File: src/rtl/regfile_wb_arbiter.sv
// Two-requester round-robin writeback arbiter that drives a registered register-file write port.
// Optional post-reset clear sweep of registers 1..NUM_REG-1 is enabled with REGFILE_WB_INIT_CLEAR_EN.
module regfile_wb_arbiter #(
    parameter  int NUM_REG = 32,
    parameter  int WIDTH   = 32,
    localparam int AW      = $clog2(NUM_REG)
) (
    input  logic             clk,
    input  logic             reset,
    input  logic             req0_valid,
    input  logic [AW-1:0]    req0_addr,
    input  logic [WIDTH-1:0] req0_data,
    output logic             req0_ready,
    input  logic             req1_valid,
    input  logic [AW-1:0]    req1_addr,
    input  logic [WIDTH-1:0] req1_data,
    output logic             req1_ready,
    output logic             rf_we,
    output logic [AW-1:0]    rf_wa,
    output logic [WIDTH-1:0] rf_wd,
    output logic             init_busy
);

    logic             r_we;
    logic [AW-1:0]    r_wa;
    logic [WIDTH-1:0] r_wd;
    logic             r_ptr;
    logic             w_run;
    logic             w_gnt0;
    logic             w_gnt1;
    logic             w_both;
    logic [AW-1:0]    w_addr;
    logic [WIDTH-1:0] w_data;

`ifdef REGFILE_WB_INIT_CLEAR_EN
    typedef enum logic {ST_INIT, ST_RUN} state_t;
    localparam logic [AW-1:0] LAST_ADDR = AW'(NUM_REG - 1);
    state_t        r_state;
    logic [AW-1:0] r_cnt;

    assign w_run     = (r_state == ST_RUN) & ~reset;
    assign init_busy = (r_state == ST_INIT);
`else
    assign w_run     = ~reset;
    assign init_busy = 1'b0;
`endif

    // r_ptr=0 favours requester 0 on contention
    assign w_both     = w_run & req0_valid & req1_valid;
    assign w_gnt0     = w_run & req0_valid & (~req1_valid | ~r_ptr);
    assign w_gnt1     = w_run & req1_valid & (~req0_valid | r_ptr);
    assign req0_ready = w_gnt0;
    assign req1_ready = w_gnt1;
    assign w_addr     = w_gnt1 ? req1_addr : req0_addr;
    assign w_data     = w_gnt1 ? req1_data : req0_data;

    always_ff @(posedge clk or posedge reset) begin
        if (reset) begin
            r_we    <= 1'b0;
            r_wa    <= '0;
            r_wd    <= '0;
            r_ptr   <= 1'b0;
`ifdef REGFILE_WB_INIT_CLEAR_EN
            r_state <= ST_INIT;
            r_cnt   <= AW'(1);
`endif
        end else begin
`ifdef REGFILE_WB_INIT_CLEAR_EN
            if (r_state == ST_INIT) begin
                r_we <= 1'b1;
                r_wa <= r_cnt;
                r_wd <= '0;
                if (r_cnt == LAST_ADDR) r_state <= ST_RUN;
                else                    r_cnt   <= r_cnt + AW'(1);
            end else
`endif
            begin
                // address 0 is hardwired: handshake completes but no write issues
                r_we <= (w_gnt0 | w_gnt1) & (w_addr != '0);
                if ((w_gnt0 | w_gnt1) && (w_addr != '0)) begin
                    r_wa <= w_addr;
                    r_wd <= w_data;
                end
                if (w_both) r_ptr <= ~r_ptr;
            end
        end
    end

    assign rf_we = r_we;
    assign rf_wa = r_wa;
    assign rf_wd = r_wd;

endmodule
File: config.mk
export PLATFORM = asap7
export DESIGN_NAME = regfile_wb_arbiter
export DESIGN_NICKNAME = d
export VERILOG_FILES = /design/src/rtl/regfile_wb_arbiter.sv
export SDC_FILE = /design/constraint.sdc
export NUM_CORES = 1
export LEC_CHECK = 0
export BUFFER_PORTS_ARGS = -buffer_cell BUFx2_ASAP7_75t_R
export CAP_MARGIN = 25
export CORE_MARGIN = 2
export CORE_UTILIZATION = 25
export CORNER = BC
export DETAILED_ROUTE_END_ITERATION = 16
export GPL_ROUTABILITY_DRIVEN = 1
export SYNTH_ARGS = -nofsm -noshare
export SYNTH_HDL_FRONTEND = slang
export SYNTH_SLANG_ARGS = --single-unit
File: constraint.sdc
# times in ps, capacitances in fF
create_clock -name clk -period 350 [get_ports clk]
set_input_delay 17.5 -clock clk [delete_from_list [all_inputs] [get_ports clk]]
set_output_delay 17.5 -clock clk [all_outputs]
set_load 0.5 [all_outputs]
* Word level (Yosys, flattened, before mapping)
Cells that the tools add are included.
** Storage, ports and cells
- Flip-flop bits (word level) :: 39
- Input port bits :: 78
- Output and inout bits :: 41
- Word-level logic and storage cells :: 21
** Operators by class
- Mux-type cells :: 2
- Bitwise gates (word level) :: 13
- Reduce and logical (&&, ||, !) cells :: 2
** Operators with widths (number)
- two-way mux 32 bit :: 1
- AND 1 bit :: 6
- two-way mux 5 bit :: 1
- nonzero test 5 bit :: 1
- inverter 1 bit :: 4
- bitwise OR 1 bit :: 3
- logical AND 1 bit :: 1

* Depth between registers and ports, before layout
Gate-level depths: netlist (run 1).
- Word-level depth :: 6
- Gate-level depth with buffers :: 8
- Mapped depth without buffers :: 6

* Worst setup path before layout (run 1)
OpenSTA, ideal clock, no wires.
- Kind :: flip-flop to flip-flop
- From :: register r_ptr
- To :: register r_wd[0], in the netlist rf_wd[0]
- Library setup time :: 14.6 ps
- Arrival :: 195.8 ps
- Data required time :: 335.4 ps
- Path slack :: 139.6 ps
- Stages on the path, launching flop included :: 7
- Path buffers :: 1
- Period minus slack after synthesis :: 210.4 ps
- Cells stage by stage :: DFFASRHQNx1 > NAND2x2 > AND4x2 > AOI221x1 > NOR2x2 > BUFx4f > OA21x2
** On the way
- Longest elaborated chain between the ends :: 5
- Elaborated cells on any way between the ends :: 10
- Those cells by class :: mux: 2; bitwise: 6; reduce/logical: 2
** RTL lines
- from (decl) :: RTL line 27 : logic r_ptr;
- from (signal assigned) :: RTL line 84 : if (w_both) r_ptr <= ~r_ptr;
- bitwise OR 1 bit / inverter 1 bit (equally long branches) :: RTL line 51, 50
- AND 1 bit / bitwise OR 1 bit (equally long branches) :: RTL line 51, 50
- two-way mux 5 bit / AND 1 bit (equally long branches) :: RTL line 54, 50
- nonzero test 5 bit / bitwise OR 1 bit (equally long branches) :: RTL line 80 : if ((w_gnt0 | w_gnt1) && (w_addr != '0)) begin
- logical AND 1 bit :: RTL line 80
- to (signal assigned) :: RTL line 82 : r_wd <= w_data;
- to (decl) :: RTL line 26 : logic [WIDTH-1:0] r_wd;
Several ways; a longest one is shown, not always the timed one.
A chain may end at the register's enable or synchronous reset.

* Worst setup path after layout (run 1)
- From :: register r_ptr
- To :: output port req1_ready
** On the way
- Longest elaborated chain between the ends :: 2
** RTL lines
- bitwise OR 1 bit :: RTL line 51 : assign w_gnt1 = w_run & req1_valid & (~req0_valid | r_ptr);
- AND 1 bit :: RTL line 51
- to (decl) :: RTL line 17 : output logic req1_ready,
Every way passes these cells.

==> results summary, run 1 <==
The peak clock frequency supported by timing is 3612 MHz. Prior to clock tree synthesis, the placed netlist has a worst setup slack of 83.59 ps. The post-route DRC violation count came out at 0. The leakage power summed over all cells came out at 26.33 nW.

The count of synthesis-stage warnings from yosys is 1. The final hold violation count came out at 0. The repair_antennas step left the layout with diodes totalling 0. The worst-case reg-to-reg path depth is 6.

The synthesized netlist devotes 16.85% of its cell area to compound gates. Setup repair after global routing left no endpoint under its margin. The reg-to-reg startpoint is r_ptr. The endpoint identified for the worst register-to-register timing path is rf_wd[24]. The delay of the slowest cell on the worst path came out at 57 ps. The non-filler instance count after layout is 513. The depth of the worst hold-timing path is 4. The slew at the pin with the worst max-slew slack is 107.7 ps.

The instance area at placement came out at 47.20 sq um. The power density normalized to cell area came out at 10800 nW/um^2. The buffer type at the clock tree root is BUFx4. The maximum VDD drop is 0.002547 V. Of the total power, the clock network draws 22.0%. Across the run, the number of max-cap violations was 0. The iteration-0 DRC count of the detailed router came out at 49.

The number of gates resized after cts is 0. The net switching power of the design came out at 0.1570 mW. The final routed wire length divided by cell count came out at 1.973 um. The synthesized netlist devotes 0.4488% of its cell area to XOR and XNOR gates. Measured along the x axis, the die boundary spans 15.96 um. After clock tree synthesis, the clock-pin slew on the worst setup and hold paths is 17 ps. Clock skew on the completed layout was measured at 1.824 ps.

The number of placed instances, taps included came out at 501. The final cycle utilization of the critical path came out at 79.10%. Yosys attributes the largest share of cell area to DFFASRHQNx1, AND2x2, OA21x2. The setup slack after layout is 73.14 ps. The number of library cell types mapped by synthesis came out at 33.

The number of global-route vias before repair is 2992. Pin placement for this block handled 119 I/O pins. The cell area that synthesis handed to floorplanning was 35.74 sq um. The count of buffers inserted at the top-level ports came out at 117. The run finished with clean final reports. The finished layout cell area came out at 48.38 sq um. The adder-cell share of the synthesized area is 0%. The arrival time of the worst setup path is 259 ps.

The maximum fanout count along the critical path came out at 36. Traced cell by cell, the critical path runs through AND2x4 > OR3x2 > INVx2 > BUFx2. The post-route core utilization is 35.07%.

In the layout the commonest cells are BUFx2, AND2x2, DFFASRHQNx1, TIEHIx1, INVx1. The largest area contributor in the synthesized netlist is DFFASRHQNx1. The number of buffers inserted by post-CTS setup repair came out at 0. The buffers plus inverters on the worst setup path came out at 2. The first-pass GRT wire length is 1562 um. The commonest non-fill, non-tap cell in the layout is BUFx2. The minimum period implied by the final worst setup slack is 276.9 ps.

The core region is 137.9 sq um. The clock latency at the later pin of the worst-skew pair is 41 ps. The synthesized area per cell came out at 0.1304 sq um. TritonCTS built the clock tree. The pre-antenna-repair detailed-routing pass consisted of 4 iterations. The endpoint class of the critical path is a primary output.

The longest clock path from root to sink contains 2 buffers. For this design, the slowest cell found on the critical path is DFFASRHQNx1. The final weighted congestion in routability-driven placement is 0.5406. The total routed wirelength came out at 1012 um. The depth of the CTS H-tree came out at 2.

The required time at the endpoint of the critical path came out at 333 ps. The setup-violating endpoint count in the final report came out at 0. The maximum number of pins on one net before global-route repair is 41. The worst setup path is launched from a register. The number of flip-flops and latches in the synthesized netlist came out at 39. The internal portion of total power came out at 0.3654 mW. The via count is 2986. The overall die height is 15.96 um. Sequential elements use 41.37% of the synthesized area. The top-area cell type share of the netlist area is 41.37%. After routing, the total negative slack on setup checks comes to 0 ps. After synthesis, the largest family of logic cells by area is simple AND/OR/NAND/NOR gates. The total power consumption of the routed design came out at 0.5224 mW. The basic-gate share of the synthesized area counting and, or, nand and nor cells came out at 31.21%. Synthesis produced a netlist whose cell count is 274. The part of the power in combinational logic came out at 39.3%. In this run, CTS created clock tree buffers numbering 5. The part of the power in registers is 38.7%. The final hold slack came out at 2.254 ps. The detailed-placement wirelength estimate came out at 802.3 um. The critical path class is register to primary output. CTS saw 39 sinks. Grouping stages by cell kind, the critical path spends the most delay in buffers and inverters. The post-detailed-route via-to-cell ratio is 5.821. The number of nets in the finished design came out at 504. The worst slew margin relative to its limit came out at 66.34%. The die outline area came out at 254.6 sq um. Setup slack on the worst reg-to-reg path comes out at 77 ps. The startpoint identified for the worst hold timing path is req1_addr[1].

The final max-slew violation count is 0. The share of layout cells above drive strength 1 came out at 58.31%. The class of the tightest hold or removal check is input port to register.

In the global route stage, overall resource usage came out at 4.832%. For hold timing, the worst endpoint is rf_wa[1]. The global-route congestion overflow total is 0. The starting density of the core came out at 25.91%. The final antenna-violating net count is 0. The switching part of the total came out at 30.05%. Compared with the post-synthesis result, the final layout area differs by 35.37%. The number of standard-cell rows in the floorplan is 43.
==> how the worst max path moves through the flow <==
stage | from | endpoint | slack (ps) | depth (start not counted)
6_report | r_ptr | req1_ready | 73 | 4
5_1_grt | r_ptr | req1_ready | 61 | 4
2_1_floorplan | r_ptr | rf_wd[0] | 140 | 6
3_3_place_gp | r_ptr | rf_wd[2] | 87 | 6
3_5_place_dp | r_ptr | rf_wd[2] | 84 | 6
4_1_cts | r_ptr | req1_ready | 66 | 4
==> cell type report <==
cell class / instances / area [sq um]
fillers: 714 / 89.55
multi-input cells: 173 / 17.34
flip-flops and latches: 39 / 14.78
repair buffers: 126 / 9.258
well taps: 86 / 2.508
inverters: 41 / 1.852
tie cells: 40 / 1.750
clock buffers: 8 / 0.8894
==> cell usage after synthesis <==
| cell type | number |
|---|---|
| AO21x1 | 4 |
| OAI21x1 | 4 |
| OR3x2 | 1 |
| NAND2x1 | 2 |
| OA31x2 | 1 |
| AND3x1 | 4 |
| AO31x2 | 1 |
| AOI21x1 | 4 |
| AND2x4 | 1 |
| INVx1 | 38 |
| AND4x2 | 1 |
| BUFx6f | 1 |
| XNOR2x2 | 1 |
| BUFx4f | 3 |
| BUFx2 | 9 |
| BUFx3 | 6 |
| OA211x2 | 1 |
| AO21x2 | 1 |
| DFFASRHQNx1 | 39 |
| OA21x2 | 35 |
| OR4x1 | 35 |
| OR2x2 | 2 |
| NAND2x2 | 1 |
| AND2x2 | 65 |
| AND4x1 | 3 |
| INVx2 | 2 |
| OAI22x1 | 2 |
| AOI221x1 | 1 |
| OR5x1 | 2 |
| INVx3 | 1 |
| NOR2x2 | 1 |
| TIEHIx1 | 1 |
| TIELOx1 | 1 |
==> logic make-up after synthesis <==
logic type      Yosys count
compound gates           54
flops                    39
other cells               2
xor+xnor                  1
buf+inv                  60
simple gates            118
==> flip-flops by register name, indices dropped and copies added (netlist names) <==
name and cells:
rf_wa 5, r_ptr 1, rf_we 1, rf_wd 32
==> metal layers <==
metal,routed length (um),up-vias,GRT usage [%]
M7,0,-,0
M6,0,0,0
M5,97,0,2.374
M4,111,75,2.644
M3,442,180,9.437
M2,361,1558,9.285
M1,-,1173,-
==> power groups by stage <==
stage / clock (mW) / combinational (mW) / sequential [mW]
6_report: 0.115 / 0.205 / 0.202
5_1_grt: 0.124 / 0.219 / 0.204
2_1_floorplan: 0 / 0.142 / 0.205
3_3_place_gp: 0 / 0.206 / 0.206
3_5_place_dp: 0 / 0.207 / 0.207
4_1_cts: 0.118 / 0.209 / 0.203
==> worst register-to-register path: stages, from the launching register on <==
cell and delay [ps]:
DFFASRHQNx1 57, AND2x4 24, OR3x2 49, INVx2 57, AND2x2 44, OR4x1 13
OA21x2 16
==> timing repair <==
item	CTS	global route
setup endpoints to repair	0	0
hold buffers	4	0
hold endpoints to repair	3	0
Power figures use the tool's default switching activity.
==> run 2, diff against run 1 <==
==> constraint.sdc (replaced) <==
# times in ps, capacitances in fF
create_clock -name clk -period 260 [get_ports clk]
set_input_delay 13 -clock clk [delete_from_list [all_inputs] [get_ports clk]]
set_output_delay 13 -clock clk [all_outputs]
set_load 0.5 [all_outputs]
==> run 2 against run 1 <==
Sequential share of layout area is 0.41 points lower. Design area is 1.4% higher. Largest cell class unchanged. Critical path depth grew 2. Combinational power increased by 38%. Clock-buffer cell count is the same. Core utilization up 0.48 points. Sequential cell count unchanged. Critical path type is now register to register. Sequential power is 35% higher. Largest power group unchanged. Clock skew is 0.47 ps higher. First-iteration DRC count is 14% lower. Register-to-register slack worse by 43 ps.
==> results summary, run 2 (synthesis results as in run 1) <==
Result of the run: finished, final reports clean (unchanged). The part of the power in registers was 38.4% (was 38.7%). The arrival time of the worst setup path came out at 265 ps (was 259 ps). The depth of the CTS H-tree came out at 2 (unchanged). The post-route DRC violation count was 0 (unchanged). The max-capacitance violation count was 0 (unchanged). The number of sinks driven by the clock tree came out at 39 (unchanged).

The worst flop-to-flop path endpoint is rf_wd[27] (was rf_wd[24]). The part of the power in the clock network came out at 21.9% (was 22.0%). The count of TritonRoute iterations in the first routing pass is 4 (unchanged). The startpoint type of the worst setup path is a register (unchanged). The power density normalized to cell area came out at 14480 nW/um^2 (was 10800 nW/um^2). The endpoint class of the critical path is a register (was primary output). The reg-to-reg startpoint is r_ptr (unchanged). The final routed wire length divided by cell count came out at 2.002 um (was 1.973 um). The required time at the endpoint of the critical path came out at 298 ps (was 333 ps). The first-pass GRT wire length came out at 1605 um (was 1562 um). The width of the chip came to 15.96 um (unchanged).

The dominant delay contributor by cell family on the critical path was simple AND/OR/NAND/NOR gates (was buffers and inverters). The class of the tightest hold or removal check is input port to register (unchanged). The delay of the slowest cell on the worst path is 57 ps (about the same). The number of placed instances, taps included came to 507 (was 501). The number of nets in the finished design is 511 (was 504).

The pre-CTS worst setup slack came out at 43.06 ps (was 83.59 ps). The minimum period implied by the final worst setup slack is 226.1 ps. The instance area at placement is 47.78 sq um (was 47.20 sq um). The routed length on M2 is 370 um (was 361 um). The post-detailed-route via-to-cell ratio came out at 5.921 (was 5.821). The iteration-0 DRC count of the detailed router is 42 (was 49). List of cells traversed by the critical path: NAND2x2 > AND4x2 > AOI221x1 > BUFx3 > OR4x1 > OA21x2 (was AND2x4 > OR3x2 > INVx2 > BUFx2). The buffers plus inverters on the worst setup path came out at 1 (was 2). The final hold violation count is 0 (unchanged).

The setup slack on the worst flop-to-flop path is 34 ps (was 77 ps). The final hold slack is 1.267 ps (was 2.254 ps). The worst slew margin relative to its limit came out at 71.03% (was 66.34%). The placeable core region is 137.9 sq um (unchanged).

The detailed-placement wirelength estimate came out at 841 um (was 802.3 um). The switching part of the total is 30.14% (was 30.05%). The final cycle utilization of the critical path came out at 86.95%. The total routed wirelength is 1041 um (was 1012 um).

The number of standard-cell rows in the floorplan is 43 (unchanged). The total power consumption of the routed design came out at 0.7098 mW (was 0.5224 mW). The part of the power in combinational logic is 39.8% (was 39.3%). The sum of negative setup slack was 0 ps (unchanged). The buffer type at the clock tree root was BUFx4 (unchanged). The worst-case reg-to-reg path depth is 6 (unchanged).

The number of buffers inserted by post-CTS setup repair came to 0 (unchanged). The routed wire length on M3 came out at 456 um (was 442 um). The finished layout cell area is 49.03 sq um (was 48.38 sq um). The final weighted congestion in routability-driven placement came out at 0.5433 (was 0.5406). The slew at the pin with the worst max-slew slack is 92.70 ps (was 107.7 ps). The internal portion of total power came out at 0.4959 mW (was 0.3654 mW). The depth of the worst hold-timing path came out at 4 (unchanged).

The M4 wirelength from detailed routing is 120 um (was 111 um). The post-route core utilization came out at 35.55% (was 35.07%). The hold buffer count at cts came to 5 (was 4). The setup slack after layout came out at 33.93 ps (was 73.14 ps). The startpoint of the lowest-slack hold path is req0_addr[2] (was req1_addr[1]). The number of buffers added by the clock tree synthesis step is 5 (unchanged). The clock skew after layout is 2.297 ps (was 1.824 ps). The TritonCTS clock tree was done (unchanged). Timing would allow up to 4423 MHz. The overall die height is 15.96 um (unchanged). The share of layout cells above drive strength 1 came to 58.99% (was 58.31%). The clock transition at the registers of the reported paths came out at 17 ps (about the same). The global router's overall resource usage came to 4.967% (was 4.832%).

RSZ-0062 raised after global routing: false (unchanged). The master of the slowest instance on the critical path is DFFASRHQNx1 (unchanged). The leakage power summed over all cells came out at 26.91 nW (was 26.33 nW). The count of buffers inserted at the top-level ports is 117 (unchanged). The maximum number of buffers from clock root to sink came to 2 (unchanged). The final max-slew violation count came out at 0 (unchanged).

The starting density of the core came to 25.91% (unchanged). The die outline area is 254.6 sq um (unchanged). The net switching power of the design came to 0.2139 mW (was 0.1570 mW). The number of global-route vias before repair came out at 3063 (was 2992). The final antenna-violating net count came out at 0 (unchanged).

The commonest non-fill, non-tap cell in the layout is BUFx2 (unchanged). The maximum number of pins on one net before global-route repair came out at 43 (was 41). The setup-violating endpoint count in the final report is 0 (unchanged). The via count came out at 3079 (was 2986).

The area growth from synthesis to final layout was 37.21% (was 35.37%). The maximum fanout count along the critical path came out at 20 (was 36). The clock latency at the later pin of the worst-skew pair came to 42 ps (was 41 ps).

Most frequent cells in the layout: BUFx2, AND2x2, DFFASRHQNx1, TIEHIx1, INVx1 (unchanged). The diode insertion count for antenna repair came out at 0 (unchanged). The critical path class is register to register (was register to primary output). The flip-flop count of the largest register after layout is 32 (unchanged). The terminating pin of the worst hold path is rf_wa[2] (was rf_wa[1]).

The number of gates resized after cts is 0 (unchanged). The global-route congestion overflow total is 0 (unchanged). The non-filler instance count after layout came to 520 (was 513). The I/O pin total came to 119 (unchanged). The maximum VDD drop is 0.004128 V (was 0.002547 V).
[run 2: worst max-delay path by stage]
stage	from	end	depth (start not counted)	slack (ps)
5_1_grt	r_ptr	req1_ready	5	26
3_3_place_gp	r_ptr	rf_wd[29]	6	47
3_5_place_dp	r_ptr	rf_wd[5]	6	43
2_1_floorplan	r_ptr	rf_wd[0]	6	50
6_report	r_ptr	rf_wd[27]	6	34
4_1_cts	r_ptr	req1_ready	5	33
[run 2: worst reg2reg max path, stage by stage, from the launching register on]
cell	delay, ps
DFFASRHQNx1	57
NAND2x2	22
AND4x2	32
AOI221x1	24
BUFx3	32
OR4x1	42
OA21x2	13
[run 2: layout make-up]
| class | count | area (sq um) |
|---|---|---|
| multi-input cells | 173 | 17.34 |
| inverters | 41 | 1.852 |
| flip-flops and latches | 39 | 14.78 |
| tie cells | 40 | 1.750 |
| clock buffers | 8 | 0.8894 |
| repair buffers | 133 | 9.914 |
| well taps | 86 | 2.508 |
| fillers | 695 | 88.89 |
[run 2: per-layer routing]
| layer | part of all wire [%] | vias up | global-route usage, % |
|---|---|---|---|
| M2 | 36 | 1626 | 9.936 |
| M6 | 0 | 0 | 0 |
| M7 | 0 | - | 0 |
| M3 | 44 | 196 | 9.509 |
| M1 | - | 1187 | - |
| M4 | 12 | 70 | 2.675 |
| M5 | 9.0 | 0 | 2.293 |
[run 2: power groups by stage]
stage               logic [mW]  clock network (mW)  registers (mW)
floorplan                0.191                   0           0.276
global placement         0.282                   0           0.278
detailed placement       0.283                   0           0.278
CTS                      0.287               0.159           0.273
global route             0.301               0.165           0.274
finish                   0.282               0.155           0.272
==> run 3, diff against run 2 <==
--- a/config.mk
+++ b/config.mk
@@ -12,6 +12,7 @@
 export CORNER = BC
 export DETAILED_ROUTE_END_ITERATION = 16
 export GPL_ROUTABILITY_DRIVEN = 1
+export RECOVER_POWER = 100
 export SYNTH_ARGS = -nofsm -noshare
 export SYNTH_HDL_FRONTEND = slang
 export SYNTH_SLANG_ARGS = --single-unit
==> run 3 against run 2 <==
First-iteration DRC count increased by 9.5%. Worst hold slack improved by 0.059 ps. Core utilization decreased by 0.15 points. Power decreased by 0.35%. Largest power group unchanged. Critical path depth increased by 1. Global-route usage stayed put. Clock-buffer cell count stayed put. Combinational power about the same.
==> results summary, run 3 (synthesis results as in run 1) <==
The iteration-0 DRC count of the detailed router came to 46 (was 42). The dominant delay contributor by cell family on the critical path is simple AND/OR/NAND/NOR gates (unchanged). The post-detailed-route via-to-cell ratio came out at 5.937 (was 5.921). The sum of negative setup slack came out at 0 ps (unchanged).

The reg-to-reg startpoint is r_ptr (unchanged). The pre-CTS worst setup slack came to 43.06 ps (unchanged). The number of gates resized after cts came out at 0 (unchanged). The area growth from synthesis to final layout came out at 36.64% (was 37.21%). The worst flop-to-flop path endpoint is rf_wd[11] (was rf_wd[27]). The master of the slowest instance on the critical path is DFFASRHQNx1 (unchanged). The number of cells on the critical path came out at 7 (was 6). The final antenna-violating net count is 0 (unchanged). The number of nets in the finished design came out at 511 (unchanged). The clock latency at the later pin of the worst-skew pair came out at 41 ps (was 42 ps). The global router's overall resource usage is 4.967% (unchanged).

The max-capacitance violation count came out at 0 (unchanged). The peak clock frequency supported by timing was 4201 MHz (was 4423 MHz). RSZ-0062 raised after global routing: false (unchanged). The count of TritonRoute iterations in the first routing pass is 4 (unchanged). The count of buffers inserted at the top-level ports came out at 117 (unchanged).

The hold buffer count at cts is 5 (unchanged). The critical path class is register to register (unchanged). The startpoint type of the worst setup path is a register (unchanged).

The net switching power of the design came to 0.2133 mW (was 0.2139 mW). The final routed wire length divided by cell count is 2.002 um (unchanged). The part of the power in the clock network came to 21.9% (about the same). The final cycle utilization of the critical path came out at 91.56% (was 86.95%). The arrival time of the worst setup path came out at 267 ps (was 265 ps).

The first-pass GRT wire length was 1605 um (unchanged). The number of buffers inserted by post-CTS setup repair came out at 0 (unchanged). The final max-slew violation count came to 0 (unchanged). The depth of the CTS H-tree is 2 (unchanged). The total power consumption of the routed design was 0.7074 mW (was 0.7098 mW). The delay of the slowest cell on the worst path came out at 57 ps (about the same). The TritonCTS clock tree is done (unchanged).

The buffers plus inverters on the worst setup path came out at 2 (was 1). The finished layout cell area is 48.83 sq um (was 49.03 sq um). The placeable core region was 137.9 sq um (unchanged).

List of cells traversed by the critical path: AND2x4 > OR3x1 > INVx2 > BUFx2 > AND2x2 > OR4x1 > OA21x2 (was NAND2x2 > AND4x2 > AOI221x1 > BUFx3 > OR4x1 > OA21x2). The global-route congestion overflow total was 0 (unchanged). The total of fill cells in the finished design is 703 (was 695). The I/O pin total is 119 (unchanged). The power density normalized to cell area is 14490 nW/um^2 (was 14480 nW/um^2). The buffer type at the clock tree root was BUFx4 (unchanged). The via count is 3087 (was 3079). The die outline area is 254.6 sq um (unchanged). The endpoint class of the critical path is a register (unchanged). The commonest non-fill, non-tap cell in the layout is BUFx2 (unchanged).

The setup slack on the worst flop-to-flop path came out at 22 ps (was 34 ps). The final weighted congestion in routability-driven placement is 0.5433 (unchanged). The number of buffers added by the clock tree synthesis step is 5 (unchanged). The internal portion of total power is 0.4940 mW (was 0.4959 mW). The worst slew margin relative to its limit came out at 59.36% (was 71.03%). The diode insertion count for antenna repair is 0 (unchanged). The maximum number of buffers from clock root to sink was 2 (unchanged). The maximum number of pins on one net before global-route repair is 43 (unchanged). The required time at the endpoint of the critical path came out at 289 ps (was 298 ps).

The slew at the pin with the worst max-slew slack came out at 130.0 ps (was 92.70 ps). The number of sinks driven by the clock tree is 39 (unchanged). The switching part of the total is 30.15% (was 30.14%). The maximum VDD drop came to 0.004129 V (was 0.004128 V). The number of global-route vias before repair is 3063 (unchanged). The detailed-placement wirelength estimate came out at 841 um (unchanged).

The clock skew after layout came out at 2.236 ps (was 2.297 ps). The setup-violating endpoint count in the final report was 0 (unchanged). The total routed wirelength came out at 1041 um (unchanged). The share of layout cells above drive strength 1 came out at 58.29% (was 58.99%).

The end point of the critical path is rf_wd[11] (was rf_wd[27]). The leakage power summed over all cells is 26.57 nW (was 26.91 nW). The setup slack after layout is 21.93 ps (was 33.93 ps). The post-route DRC violation count is 0 (unchanged).

Result of the run: finished, final reports clean (unchanged). The class of the tightest hold or removal check is input port to register (unchanged). The flip-flop count of the largest register after layout is 32 (unchanged).

The instance area at placement came out at 47.78 sq um (unchanged). The starting density of the core is 25.91% (unchanged). The worst-case reg-to-reg path depth came out at 7 (was 6). The final hold violation count came out at 0 (unchanged). Most frequent cells in the layout: BUFx2, AND2x2, INVx1, DFFASRHQNx1, TIEHIx1 (was BUFx2, AND2x2, DFFASRHQNx1, TIEHIx1, INVx1). The origin of the worst setup path is r_ptr (unchanged).

The clock transition at the registers of the reported paths was 17 ps (about the same). The width of the chip came out at 15.96 um (unchanged). The post-route core utilization came out at 35.40% (was 35.55%). The minimum period implied by the final worst setup slack came to 238.1 ps (was 226.1 ps). The number of standard-cell rows in the floorplan is 43 (unchanged).

The part of the power in combinational logic is 39.5% (was 39.8%). The overall die height is 15.96 um (unchanged). The part of the power in registers came out at 38.5% (was 38.4%). The maximum fanout count along the critical path is 20 (unchanged).
## run 3: metrics by stage
stage,cells,hold WS [ps]
after floorplan,312,15.14
after global placement,507,31.45
after detailed placement,507,31.41
after CTS,520,0.2047
after global routing,520,1.476
final,520,1.326
## run 3: per-layer routing
metal | vias to the layer above | wire, um | global-route usage [%]
M4 | 70 | 122 | 2.675
M3 | 202 | 455 | 9.509
M5 | 0 | 94 | 2.293
M7 | - | 0 | 0
M1 | 1187 | - | -
M2 | 1628 | 369 | 9.936
M6 | 0 | 0 | 0
## run 3: power by group through the flow
stage	sequential, mW	clock, mW	combinational (mW)
2_1_floorplan	0.276	0	0.191
3_3_place_gp	0.278	0	0.282
3_5_place_dp	0.278	0	0.283
4_1_cts	0.273	0.159	0.287
5_1_grt	0.275	0.165	0.298
6_report	0.273	0.155	0.280
## run 3: worst register-to-register path, delay by kind of cell (launching register included)
kind | cells | stage delay [ps]
buf+inv | 2 | 57
flops | 1 | 57
compound gates | 1 | 16
simple gates | 4 | 96
## run 3: worst min path at each step
| stage | slack (ps) | to | cells past startpoint | from |
|---|---|---|---|---|
| 2_1_floorplan | 15 | rf_wa[1] | 2 | req0_addr[1] |
| 3_3_place_gp | 31 | rf_wa[1] | 3 | req0_addr[1] |
| 3_5_place_dp | 31 | rf_wa[1] | 3 | req0_addr[1] |
| 4_1_cts | 0.2 | rf_wa[2] | 4 | req0_addr[2] |
| 5_1_grt | 1 | rf_wa[2] | 4 | req0_addr[2] |
| 6_report | 1 | rf_wa[2] | 4 | req0_addr[2] |
## run 3: cell type report
cell class                 count  area, sq um  area share [%]
multi-input combinational    173        17.31           35.44
tie                           40        1.750           3.583
timing repair buffer         133        9.769           20.01
clock buffer                   8       0.8894           1.821
inverter                      41        1.823           3.732
tap                           86        2.508           5.136
sequential                    39        14.78           30.28
